File: src/rtl/uart_pkg.sv
// Shared UART definitions: byte type and FIFO pointer sizing helper.
package uart_pkg;

  localparam int UART_DATA_W = 8;

  typedef logic [UART_DATA_W-1:0] uart_byte_t;

  // Pointer width for a power-of-two FIFO: index bits plus one wrap bit.
  function automatic int uart_ptr_w(input int depth);
    return $clog2(depth) + 1;
  endfunction

endpackage

File: src/rtl/uart_rx_fifo_if.sv
// Write (receiver strobe) and read (valid/ready) handshake bundle for the RX FIFO.
interface uart_rx_fifo_if import uart_pkg::*; #(
  parameter int DATA_W = UART_DATA_W
);
  logic [DATA_W-1:0] wr_data;
  logic              wr_en;
  logic [DATA_W-1:0] rd_data;
  logic              rd_valid;
  logic              rd_ready;

  // Producer/consumer side: drives bytes in, accepts head byte.
  modport master (
    output wr_data, wr_en, rd_ready,
    input  rd_data, rd_valid
  );

  // FIFO side.
  modport slave (
    input  wr_data, wr_en, rd_ready,
    output rd_data, rd_valid
  );
endinterface

File: src/rtl/uart_fifo_mem.sv
// DEPTH x DATA_W register array: synchronous write, asynchronous read.
// Contents are deliberately not reset; shared by the RX and TX FIFOs.
module uart_fifo_mem import uart_pkg::*; #(
  parameter int DEPTH  = 16,
  parameter int DATA_W = UART_DATA_W,
  localparam int AW    = $clog2(DEPTH)
) (
  input  logic              clk,
  input  logic              we_i,
  input  logic [AW-1:0]     waddr_i,
  input  logic [DATA_W-1:0] wdata_i,
  input  logic [AW-1:0]     raddr_i,
  output logic [DATA_W-1:0] rdata_o
);

  logic [DATA_W-1:0] mem_q [DEPTH];

  // Store the incoming byte at the write index.
  always_ff @(posedge clk) begin
    if (we_i) begin
      mem_q[waddr_i] <= wdata_i;
    end
  end

  assign rdata_o = mem_q[raddr_i];

endmodule

File: src/rtl/uart_rx_fifo.sv
// UART receive FIFO: captures receiver done strobes, first-word-fall-through
// read side, registered status flags and sticky overrun / drop counter.
module uart_rx_fifo import uart_pkg::*; #(
  parameter int DEPTH     = 16,
  parameter int AF_THRESH = 12,
  parameter int DATA_W    = UART_DATA_W,
  localparam int PTR_W    = uart_ptr_w(DEPTH)
) (
  input  logic             clk,
  input  logic             rst,
  uart_rx_fifo_if.slave    fifo_if,
  input  logic             ovr_clr_i,
  output logic [PTR_W-1:0] count_o,
  output logic             full_o,
  output logic             almost_full_o,
  output logic             overrun_o,
  output logic [7:0]       drop_cnt_o
);

  localparam int AW = PTR_W - 1;

  logic [PTR_W-1:0] wr_ptr_q, wr_ptr_d;
  logic [PTR_W-1:0] rd_ptr_q, rd_ptr_d;
  logic [PTR_W-1:0] count_q, count_d;
  logic             rd_valid_q, rd_valid_d;
  logic             full_q, full_d;
  logic             af_q, af_d;
  logic             overrun_q, overrun_d;
  logic [7:0]       drop_cnt_q, drop_cnt_d;
  logic             pop, push_ok, ovr_event;

  // Next-state for pointers and flags; all status derives from the next
  // pointer pair so count/full/almost_full/rd_valid always agree.
  always_comb begin
    pop        = rd_valid_q & fifo_if.rd_ready;
    push_ok    = fifo_if.wr_en & (~full_q | pop);
    ovr_event  = fifo_if.wr_en & full_q & ~pop;
    wr_ptr_d   = wr_ptr_q + PTR_W'(push_ok);
    rd_ptr_d   = rd_ptr_q + PTR_W'(pop);
    count_d    = wr_ptr_d - rd_ptr_d;
    rd_valid_d = (wr_ptr_d != rd_ptr_d);
    full_d     = (wr_ptr_d[AW] != rd_ptr_d[AW]) &&
                 (wr_ptr_d[AW-1:0] == rd_ptr_d[AW-1:0]);
    af_d       = (count_d >= PTR_W'(AF_THRESH));
    overrun_d  = overrun_q;
    drop_cnt_d = drop_cnt_q;
    if (ovr_event) begin
      // A drop in the same cycle as a clear wins and counts from zero.
      overrun_d  = 1'b1;
      if (ovr_clr_i) begin
        drop_cnt_d = 8'd1;
      end else if (drop_cnt_q != 8'hFF) begin
        drop_cnt_d = drop_cnt_q + 8'd1;
      end
    end else if (ovr_clr_i) begin
      overrun_d  = 1'b0;
      drop_cnt_d = 8'd0;
    end
  end

  // State registers with synchronous reset; storage is left untouched.
  always_ff @(posedge clk) begin
    if (rst) begin
      wr_ptr_q   <= '0;
      rd_ptr_q   <= '0;
      count_q    <= '0;
      rd_valid_q <= 1'b0;
      full_q     <= 1'b0;
      af_q       <= 1'b0;
      overrun_q  <= 1'b0;
      drop_cnt_q <= 8'd0;
    end else begin
      wr_ptr_q   <= wr_ptr_d;
      rd_ptr_q   <= rd_ptr_d;
      count_q    <= count_d;
      rd_valid_q <= rd_valid_d;
      full_q     <= full_d;
      af_q       <= af_d;
      overrun_q  <= overrun_d;
      drop_cnt_q <= drop_cnt_d;
    end
  end

  uart_fifo_mem #(
    .DEPTH  (DEPTH),
    .DATA_W (DATA_W)
  ) u_mem (
    .clk     (clk),
    .we_i    (push_ok & ~rst),
    .waddr_i (wr_ptr_q[AW-1:0]),
    .wdata_i (fifo_if.wr_data),
    .raddr_i (rd_ptr_q[AW-1:0]),
    .rdata_o (fifo_if.rd_data)
  );

  assign fifo_if.rd_valid = rd_valid_q;
  assign count_o          = count_q;
  assign full_o           = full_q;
  assign almost_full_o    = af_q;
  assign overrun_o        = overrun_q;
  assign drop_cnt_o       = drop_cnt_q;

endmodule

File: src/flat_wrapper.sv
// flat-port wrapper written by rule: the top's interface ports become plain ports
module uart_rx_fifo_flat import uart_pkg::*;
#(
  parameter int DEPTH     = 16,
  parameter int AF_THRESH = 12,
  parameter int DATA_W    = UART_DATA_W,
  localparam int PTR_W    = uart_ptr_w(DEPTH)
)
  (clk, rst, ovr_clr_i, count_o, full_o, almost_full_o, overrun_o, drop_cnt_o, fifo_if_wr_data, fifo_if_wr_en, fifo_if_rd_ready, fifo_if_rd_data, fifo_if_rd_valid);
  uart_rx_fifo_if #(.DATA_W(DATA_W)) fifo_if_i ();
  input  logic clk;
  input  logic rst;
  input  logic ovr_clr_i;
  output logic [PTR_W-1:0] count_o;
  output logic full_o;
  output logic almost_full_o;
  output logic overrun_o;
  output logic [7:0] drop_cnt_o;
  input wire logic [$bits(fifo_if_i.wr_data)-1:0] fifo_if_wr_data;
  input wire logic [$bits(fifo_if_i.wr_en)-1:0] fifo_if_wr_en;
  input wire logic [$bits(fifo_if_i.rd_ready)-1:0] fifo_if_rd_ready;
  output wire logic [$bits(fifo_if_i.rd_data)-1:0] fifo_if_rd_data;
  output wire logic [$bits(fifo_if_i.rd_valid)-1:0] fifo_if_rd_valid;
  assign fifo_if_i.wr_data = fifo_if_wr_data;
  assign fifo_if_i.wr_en = fifo_if_wr_en;
  assign fifo_if_i.rd_ready = fifo_if_rd_ready;
  assign fifo_if_rd_data = fifo_if_i.rd_data;
  assign fifo_if_rd_valid = fifo_if_i.rd_valid;
  uart_rx_fifo #(.DEPTH(DEPTH), .AF_THRESH(AF_THRESH), .DATA_W(DATA_W)) u_core (.clk(clk), .rst(rst), .fifo_if(fifo_if_i), .ovr_clr_i(ovr_clr_i), .count_o(count_o), .full_o(full_o), .almost_full_o(almost_full_o), .overrun_o(overrun_o), .drop_cnt_o(drop_cnt_o));
endmodule
File: config.mk
export PLATFORM = ihp-sg13g2
export DESIGN_NAME = uart_rx_fifo_flat
export DESIGN_NICKNAME = d
export VERILOG_FILES = /design/src/rtl/uart_pkg.sv /design/src/rtl/uart_rx_fifo_if.sv /design/src/rtl/uart_fifo_mem.sv /design/src/rtl/uart_rx_fifo.sv /design/src/flat_wrapper.sv
export SDC_FILE = /design/constraint.sdc
export NUM_CORES = 1
export LEC_CHECK = 0
export CAP_MARGIN = 20
export CELL_PAD_IN_SITES_DETAIL_PLACEMENT = 2
export CELL_PAD_IN_SITES_GLOBAL_PLACEMENT = 2
export CORE_ASPECT_RATIO = 0.7
export CORE_UTILIZATION = 52
export CTS_BUF_LIST = sg13g2_buf_4 sg13g2_buf_8
export DETAILED_ROUTE_END_ITERATION = 8
export DONT_BUFFER_PORTS = 1
export PLACE_DENSITY = 0.94
export SLEW_MARGIN = 20
export SYNTH_ARGS = -nofsm -noshare
export SYNTH_HDL_FRONTEND = slang
export SYNTH_SLANG_ARGS = --single-unit
File: constraint.sdc
create_clock -name clk -period 3.83 [get_ports clk]
set_input_delay 0.1915 -clock clk [delete_from_list [all_inputs] [get_ports clk]]
set_output_delay 0.1915 -clock clk [all_outputs]
set_load 0.01 [all_outputs]
==> metrics.txt, run 1 <==
Die W 226.6 µm; number of remaining DRC errors 0; crit path max fanout 8; Netlist Area Pre-Place 13360 µm²; post-DR wirelength/cell 42.17 µm; post-synthesis simple-gate area fraction 5.922%; worst r2r path cells 5; cts bufs inserted 49; core area 25270 µm²; Clock transition at path regs 30 ps; FF-to-FF End u_core.u_mem.mem_q[5][2]; Clk pwr share 34.5%; min Tclk post-route 2340 ps; Final GP Congestion 0.4624; Worst R2R Start u_core.fifo_if.rd_valid; drt total wl 29.90 mm; post-synthesis compound-gate area fraction 1.739%; setup violators final 0; root buf cell buf_8; crit end category flip-flop; Setup crit start u_core.fifo_if.rd_valid; Tcrit/Tclk final 61.09%; DRT iter0 DRCs 288; DR WL Metal4 657 µm; hpwl dp 18.14 mm; gr ovfl total 0; nets@finish 719; P_leak 707.9 nW; final-layout fill cell count 1268; PwrDens 275.8 nW/µm²; cell area after layout 15500 µm²; wire length on Metal2 16.91 mm; DR vias 4753; worst skew pair latency 300 ps; clk_skew 5.176 ps; largest net degree at the start of global routing 17; failing checks fanout limit; Ys Warns 1; Post-Synthesis Cells 526; NetSw 0.7618 mW; flops & latches, synth 155; initial antenna violation count 0; Worst EP arrival 2520 ps; Worst Hold Class in2reg; WL Metal3 12.33 mm; layout cell share with drive strength beyond 1 7.475%; max_cap viols 0; H-tree levels 5; vias in the first global route 5253; main combinational cell family by area after synthesis multiplexers; xor/xnor cell area share of the yosys netlist 2.608%; starting density of the core 52.85%; mux contribution to synthesized area 29.22%; Longest Clk Path Bufs 3; routed vias/inst 6.704; FMAX 427.4 MHz; Area growth, synth to finish 16.04%; die height 169.1 µm; antenna-violating nets left 0; Seq/Total Area, Yosys 56.85%; area post-placement 14160 µm²; setup bufs post-CTS 0; CP endpoint u_core.u_mem.mem_q[5][2]; post-synth cell types 31; RSZ-0062 raised after global routing false; global-route wire length before repair 44.62 mm; clk sinks 155; max-fanout violation count 1; Fin. Hold Viols 0; required time of the worst setup path 4010 ps; IO Count 38; Slew HR 52.93%; flop-to-flop setup slack 1490 ps; Syn Area/Cell 25.39 µm²; antenna fix cells 0; Worst IR Drop VDD 0.003520 V; Rows 35; CP Class reg2reg; Sw Share 17.82%; Reg power frac 57.4%; worst hold path depth 1; post-CTS sizing 0; Port Buffers 0; Tot GR Track Use 10.60%; part of the power in combinational logic 8.2%; CTS Hold Buffers Added 1; Setup TNS Final 0 ps; Slew Limit Fails 0; CTS tree done; Startpoint Class flip-flop; tap cells 0; worst-margin pin slew 1180 ps; Core Util, Final 61.33%; outcome finished, violations left; Int Power 3.512 mW; die footprint 38310 µm²; drt pass-1 iters 4
[state kept, by name (all words and copies together) (netlist names)]
signal                   count
u_core.u_mem.mem_q         128
u_core.drop_cnt_o            8
u_core.count_o               5
u_core.rd_ptr_q              5
u_core.wr_ptr_q              5
u_core.almost_full_o         1
u_core.fifo_if.rd_valid      1
u_core.full_o                1
u_core.overrun_o             1
[cells in the final DEF (no fill, tap or decap), types with 2 or more instances in the layout]
cell	count
xor2_1	7
buf_1	17
nand4_1	3
mux4_1	40
and4_1	2
inv_1	13
a21oi_1	11
a221oi_1	3
nand2_1	13
nor3_1	8
mux2_1	130
nor2b_1	8
nand2b_1	5
a21o_1	3
and2_1	10
xnor2_1	17
dlygate4sd3_1	9
nor2_1	29
tiehi	155
nand3_1	11
dfrbpq_1	155
o21ai_1	4
buf_8	49
[how the worst min path moves through the flow]
stage,slack [ps],from,endpoint
2_1_floorplan,300,u_core.u_mem.mem_q[12][0],u_core.u_mem.mem_q[12][0]
4_1_cts,7,fifo_if_wr_data[4],u_core.u_mem.mem_q[8][4]
3_3_place_gp,250,rst,u_core.overrun_o
5_1_grt,0.2,fifo_if_wr_data[5],u_core.u_mem.mem_q[9][5]
3_5_place_dp,250,rst,u_core.overrun_o
6_report,20,fifo_if_wr_data[6],u_core.u_mem.mem_q[9][6]
[critical path: stages (launching register included)]
cell      delay, ps
dfrbpq_1        250
nand2_2          80
a21oi_1         170
nand4_1         370
nor3_1         1010
mux2_1          340
[Yosys cell counts]
library cell | count | share of area [%]
buf_1 | 46 | 2.5
mux2_1 | 130 | 18
tiehi | 1 | 0.054
inv_1 | 8 | 0.33
or2_1 | 1 | 0.068
buf_8 | 3 | 0.53
a21oi_2 | 1 | 0.11
nand4_1 | 3 | 0.24
xnor2_1 | 17 | 1.8
buf_2 | 1 | 0.068
nor3_1 | 8 | 0.54
o21ai_1 | 4 | 0.27
nand2b_1 | 5 | 0.34
buf_4 | 1 | 0.11
nand2_2 | 1 | 0.081
dfrbpq_1 | 155 | 57
a21o_1 | 3 | 0.29
xor2_1 | 7 | 0.76
and4_1 | 2 | 0.22
nor2b_1 | 8 | 0.54
mux2_2 | 1 | 0.15
nor2_1 | 29 | 1.6
and2_1 | 10 | 0.68
a221oi_1 | 3 | 0.33
mux4_1 | 40 | 11
nand3b_1 | 1 | 0.095
nand2_1 | 13 | 0.71
a21oi_1 | 11 | 0.75
nor4_1 | 1 | 0.081
inv_4 | 1 | 0.081
nand3_1 | 11 | 0.75
[through the flow]
step                std cells  setup slack (ps)  hold slack (ps)  power (mW)
floorplan                 680              2379            298.6       2.713
global placement          644              1833            250.1       2.758
detailed placement        644              1731            251.7       2.781
CTS                       699              1572            7.470       4.256
global route              709              1410           0.1973       4.385
finish                    709              1490            19.60       4.275
[power by group through the flow]
stage / clock [mW] / sequential [mW] / combinational, mW
finish: 1.47 / 2.45 / 0.349
global route: 1.55 / 2.46 / 0.376
CTS: 1.47 / 2.45 / 0.334
detailed placement: 0 / 2.46 / 0.318
global placement: 0 / 2.45 / 0.306
floorplan: 0 / 2.43 / 0.280
[per-layer routing]
layer / vias to the layer above / share of wire, % / track usage (%)
Metal4: 0 / 2.2 / 0.1853
Metal3: 101 / 41 / 15.47
Metal1: 2271 / - / -
Metal2: 2381 / 57 / 28.23
Metal5: - / 0 / 0
[layout make-up]
class                           count  area [µm²]  area share (%)
Sequential cell                   155        7593           48.99
Multi-Input combinational cell    310        5274           34.03
Clock buffer                       49        1156           7.456
Tie cell                          155        1125           7.257
Timing Repair Buffer               26       270.3           1.744
Inverter                            9       54.43          0.3512
Clock inverter                      5       27.22          0.1756
[cells by family after synthesis]
family                    count (synthesis)
and+or+nand+nor                          93
AOI/OAI and AO/OA                        22
muxes                                   171
DFF                                     155
other                                     1
xor gates and xnor gates                 24
buffers and inverters                    60
Note: power is estimated with default switching activity, not from simulation.
==> run 2, diff against run 1 <==
--- a/config.mk
+++ b/config.mk
@@ -5,15 +5,16 @@
 export SDC_FILE = /design/constraint.sdc
 export NUM_CORES = 1
 export LEC_CHECK = 0
+export ABC_AREA = 1
 export CAP_MARGIN = 20
 export CELL_PAD_IN_SITES_DETAIL_PLACEMENT = 2
 export CELL_PAD_IN_SITES_GLOBAL_PLACEMENT = 2
 export CORE_ASPECT_RATIO = 0.7
-export CORE_UTILIZATION = 52
+export CORE_UTILIZATION = 42
 export CTS_BUF_LIST = sg13g2_buf_4 sg13g2_buf_8
 export DETAILED_ROUTE_END_ITERATION = 8
 export DONT_BUFFER_PORTS = 1
-export PLACE_DENSITY = 0.94
+export PLACE_DENSITY = 0.87
 export SLEW_MARGIN = 20
 export SYNTH_ARGS = -nofsm -noshare
 export SYNTH_HDL_FRONTEND = slang
==> constraint.sdc (replaced) <==
create_clock -name clk -period 2.2 [get_ports clk]
set_input_delay 0.11 -clock clk [delete_from_list [all_inputs] [get_ports clk]]
set_output_delay 0.11 -clock clk [all_outputs]
set_load 0.01 [all_outputs]
==> metrics.txt, run 2 <==
Tot GR Track Use 9.690%; Rows 39; required time of the worst setup path 2090 ps; post-CTS sizing 0; drt total wl 33.06 mm; largest net degree at the start of global routing 17; Final GP Congestion 0.4355; number of remaining DRC errors 0; crit path max fanout 8; Clock transition at path regs 30 ps; antenna-violating nets left 0; post-DR wirelength/cell 29.46 µm; hpwl dp 23.90 mm; final-layout fill cell count 2014; most instantiated library cell after synthesis nand2_1; crit end category output pin; root buf cell buf_8; Worst R2R Start u_core.fifo_if.rd_valid; commonest non-fill, non-tap cell in the layout nand2_1; flops & latches, synth 155; Port Buffers 0; Slew HR 85.93%; PwrDens 449.4 nW/µm²; layout cell share with drive strength beyond 1 6.328%; CP Class reg2out; post-synth top area share 55.93%; Worst Hold Class in2reg; max-fanout violation count 1; nets@finish 1132; vias in the first global route 7203; commonest cells in the netlist nand2_1, o21ai_1, dfrbpq_1; DR vias 6502; Worst IR Drop VDD 0.007088 V; DRT iter0 DRCs 296; Seq/Total Area, Yosys 55.93%; ys flop type dfrbpq_1; tap cells 0; Ys Warns 1; critical-path cell list inv_2 > buf_1 > buf_1 > buf_1 > a21oi_1 > o21ai_1 > nand3_1 > nand3_1 > nand2_1; CP dominant cell by count buf_1; worst skew pair latency 310 ps; setup violators final 0; Setup TNS Final 0 ps; min Tclk post-route 1863 ps; IO Count 38; Crit-path slowest cell dfrbpq_1; Area growth, synth to finish 19.18%; grt Metal4 use 0.03810%; Top reg by flops u_core.u_mem.mem_q; FMAX 536.8 MHz; outcome finished, violations left; die height 185.4 µm; failing checks fanout limit; H-tree levels 5; Startpoint Class flip-flop; Netlist Area Pre-Place 13580 µm²; max_cap viols 0; global-route wire length before repair 51.33 mm; clk_skew 6.489 ps; commonest non-fill, non-tap cells in the layout nand2_1, o21ai_1, dfrbpq_1, tiehi, buf_1; P_leak 1023 nW; Fin. Hold Viols 0; max FFs per register 128; starting density of the core 42.92%; Metal3 Usage GRT 15.47%; leading area contributor after synthesis dfrbpq_1; post-synth cell types 26; cts bufs inserted 49; busiest layer in global routing Metal2; clk sinks 155; Die W 249.9 µm; Metal2 Use GR 24.17%; worst-margin pin slew 352.7 ps; Syn Area/Cell 15.39 µm²; gr ovfl total 0; hold path start fifo_if_wr_data[3]; Worst EP arrival 1750 ps; CTS tree done; drt pass-1 iters 4; Longest Clk Path Bufs 3; initial antenna violation count 0; RSZ-0062 raised after global routing false; routed vias/inst 5.795; setup bufs post-CTS 0; core area 31630 µm²; Core Util, Final 51.16%; synth top area cells dfrbpq_1, o21ai_1, nand2_1; Largest stage delay, worst path 230 ps; antenna fix cells 0; die footprint 46340 µm²; Tcrit/Tclk final 84.68%; CTS Hold Buffers Added 11; Slew Limit Fails 0; Setup crit start u_core.rd_ptr_q[0]; Post-Synthesis Cells 882
## run 2: worst max-delay path: cells and delay by family (launching register included)
family / cells / cell delay (ps)
buf+inv: 4 / 750
simple gates: 3 / 330
flops: 1 / 230
compound gates: 2 / 140
## run 2: area by class of cell
cell class | instances | area (µm²) | area share (%)
Tie cell | 155 | 1125 | 6.952
Sequential cell | 155 | 7593 | 46.93
Clock inverter | 5 | 27.22 | 0.1682
Clock buffer | 49 | 1156 | 7.143
Multi-Input combinational cell | 592 | 5102 | 31.53
Inverter | 74 | 408.2 | 2.523
Timing Repair Buffer | 92 | 769.3 | 4.754
## run 2: power by group
part           switching, mW  internal [mW]  total (mW)
Combinational          0.363          0.177       0.540
Clock                  0.908           1.64        2.54
Sequential            0.0871           4.10        4.19
## run 2: routing by layer
metal | part of all wire, % | routed length, µm
Metal2 | 55 | 18230
Metal4 | 0.63 | 207
Metal3 | 44 | 14610
Metal5 | 0.018 | 6
## run 2: kinds of logic after synthesis
kind of cell / share of synthesized area (%)
and+or+nand+nor: 20.85
AOI/OAI and AO/OA: 15.88
DFF: 55.93
buffers and inverters: 6.441
xor gates and xnor gates: 0.8553
other: 0.05346
## run 2: final timing paths
path | slack [ps] | to | depth (start not counted)
worst max-delay path | 340 | fifo_if_rd_data[4] | 9
worst min-delay path | 20 | u_core.u_mem.mem_q[4][3] | 2
worst max register to register | 510 | u_core.almost_full_o | 11
worst min register to register | 290 | u_core.u_mem.mem_q[2][1] | 2
## run 2: metrics by stage
step	area (µm²)	hold slack, ps	power (mW)	cells	worst slack [ps]
final	16180	18.19	7.271	1122	337.0
after global routing	16180	0.7636	7.514	1122	182.0
after CTS	16170	2.543	7.286	1120	326.9
after detailed placement	14800	178.6	4.732	1055	604.8
after global placement	14800	173.9	4.697	1055	605.0
after floorplan	14690	209.4	4.563	1036	909.3
==> run 3, diff against run 2 <==
==> constraint.sdc (replaced) <==
create_clock -name clk -period 1.9 [get_ports clk]
set_input_delay 0.095 -clock clk [delete_from_list [all_inputs] [get_ports clk]]
set_output_delay 0.095 -clock clk [all_outputs]
set_load 0.01 [all_outputs]
==> metrics.txt, run 3 (synthesis results as in run 2) <==
outcome finished, violations left; failing checks fanout limit; setup violators final 0; IO Count 38; Worst Path Buf+Inv 4; Tot GR Track Use 9.527%; Reg area 7593 µm²; Fin. Hold Viols 0; area of the multi-input gates 5102 µm²; hold slack 37.53 ps; Longest Clk Path Bufs 3; placed cells 1057; Top reg by flops u_core.u_mem.mem_q; worst-margin pin slew 324.9 ps; Worst Hold Class in2reg; Clock transition at path regs 30 ps; core area 31630 µm²; drt total wl 32.57 mm; Slew Limit Fails 0; H-tree levels 5; Die W 249.9 µm; setup bufs post-CTS 0; vias in the first global route 7088; Crit-path slowest cell dfrbpq_1; Post-Layout Cell Count 1124; max FFs per register 128; die height 185.4 µm; crit path max fanout 8; CP Class reg2out; Startpoint Class flip-flop; largest net degree at the start of global routing 17; drt pass-1 iters 4; max_cap viols 0; FMAX 585.5 MHz; RSZ-0062 raised after global routing false; Worst EP arrival 1610 ps; gr ovfl total 0; antenna fix cells 0; P_leak 1010 nW; DR vias 6377; number of remaining DRC errors 0; post-DR wirelength/cell 28.98 µm; hpwl dp 23.56 mm; DRT iter0 DRCs 265; nets@finish 1134; Area growth, synth to finish 19.39%; root buf cell buf_8; tap cells 0; commonest non-fill, non-tap cell in the layout nand2_1; global-route wire length before repair 50.26 mm; Slew HR 87.04%; Design Power 8.413 mW; crit end category output pin; layout cell share with drive strength beyond 1 7.028%; pre-CTS WS 363.6 ps; final-layout fill cell count 2053; Worst IR Drop VDD 0.01024 V; PwrDens 519.0 nW/µm²; Tcrit/Tclk final 89.89%; required time of the worst setup path 1800 ps; routed vias/inst 5.673; critical-path cell list inv_2 > buf_2 > buf_2 > buf_1 > a21oi_1 > o21ai_1 > nand3_1 > nand3_1 > nand2_1; final worst slack 192.2 ps; cts bufs inserted 49; worst skew pair latency 310 ps; antenna-violating nets left 0; Final GP Congestion 0.4362; commonest non-fill, non-tap cells in the layout nand2_1, o21ai_1, dfrbpq_1, tiehi; Largest stage delay, worst path 240 ps; starting density of the core 42.92%; clk sinks 155; Setup TNS Final 0 ps; Rows 39; max-fanout violation count 1; min Tclk post-route 1708 ps; initial antenna violation count 0; CTS tree done; CP top delay family buffers and inverters; Port Buffers 0; die footprint 46340 µm²; clk_skew 4.508 ps
-- run 3: layout make-up --
| cell class | count | area share, % |
|---|---|---|
| repair buffers | 94 | 4.914 |
| flip-flops and latches | 155 | 46.84 |
| inverters | 74 | 2.530 |
| multi-input cells | 592 | 31.48 |
| tie cells | 155 | 6.940 |
| clock buffers | 49 | 7.130 |
| clock inverters | 5 | 0.1679 |
-- run 3: metal layers --
metal   wire length [µm]  vias to the layer above  global-route usage, %
Metal3             14240                       85                  15.12
Metal5                 0                        -                      0
Metal1                 -                     3343                      -
Metal2             17540                     2949                  23.55
Metal4               793                        0                 0.3619
-- run 3: repair_timing --
item,in CTS,in global routing
gates resized for setup,0,4
hold buffers,11,0
endpoints found under the setup margin,0,4
hold endpoints to repair,27,0
-- run 3: per-stage QoR --
step	instance area (µm²)	utilization [%]
after floorplan	14690	-
after global placement	14830	46.87
after detailed placement	14830	46.87
after CTS	16190	51.18
after global routing	16210	51.25
final	16210	51.25
-- run 3: worst paths after layout --
check / endpoint / cells past startpoint / slack, ps / start
setup / recovery: fifo_if_rd_data[0] / 9 / 190 / u_core.rd_ptr_q[2]
hold / removal: u_core.u_mem.mem_q[10][5] / 2 / 40 / fifo_if_wr_data[5]
setup reg to reg: u_core.count_o[4] / 11 / 290 / u_core.fifo_if.rd_valid
hold reg to reg: u_core.u_mem.mem_q[6][3] / 2 / 290 / u_core.u_mem.mem_q[6][3]
-- run 3: worst reg2reg max path, delay by kind of cell, from the launching register on --
kind	cells	stage delay, ps
xor+xnor	2	360
simple gates	7	830
flops	1	210
buf+inv	2	90
-- run 3: where the power goes --
group / internal [mW] / switching, mW
Combinational: 0.208 / 0.426
Sequential: 4.75 / 0.0990
Clock: 1.89 / 1.04
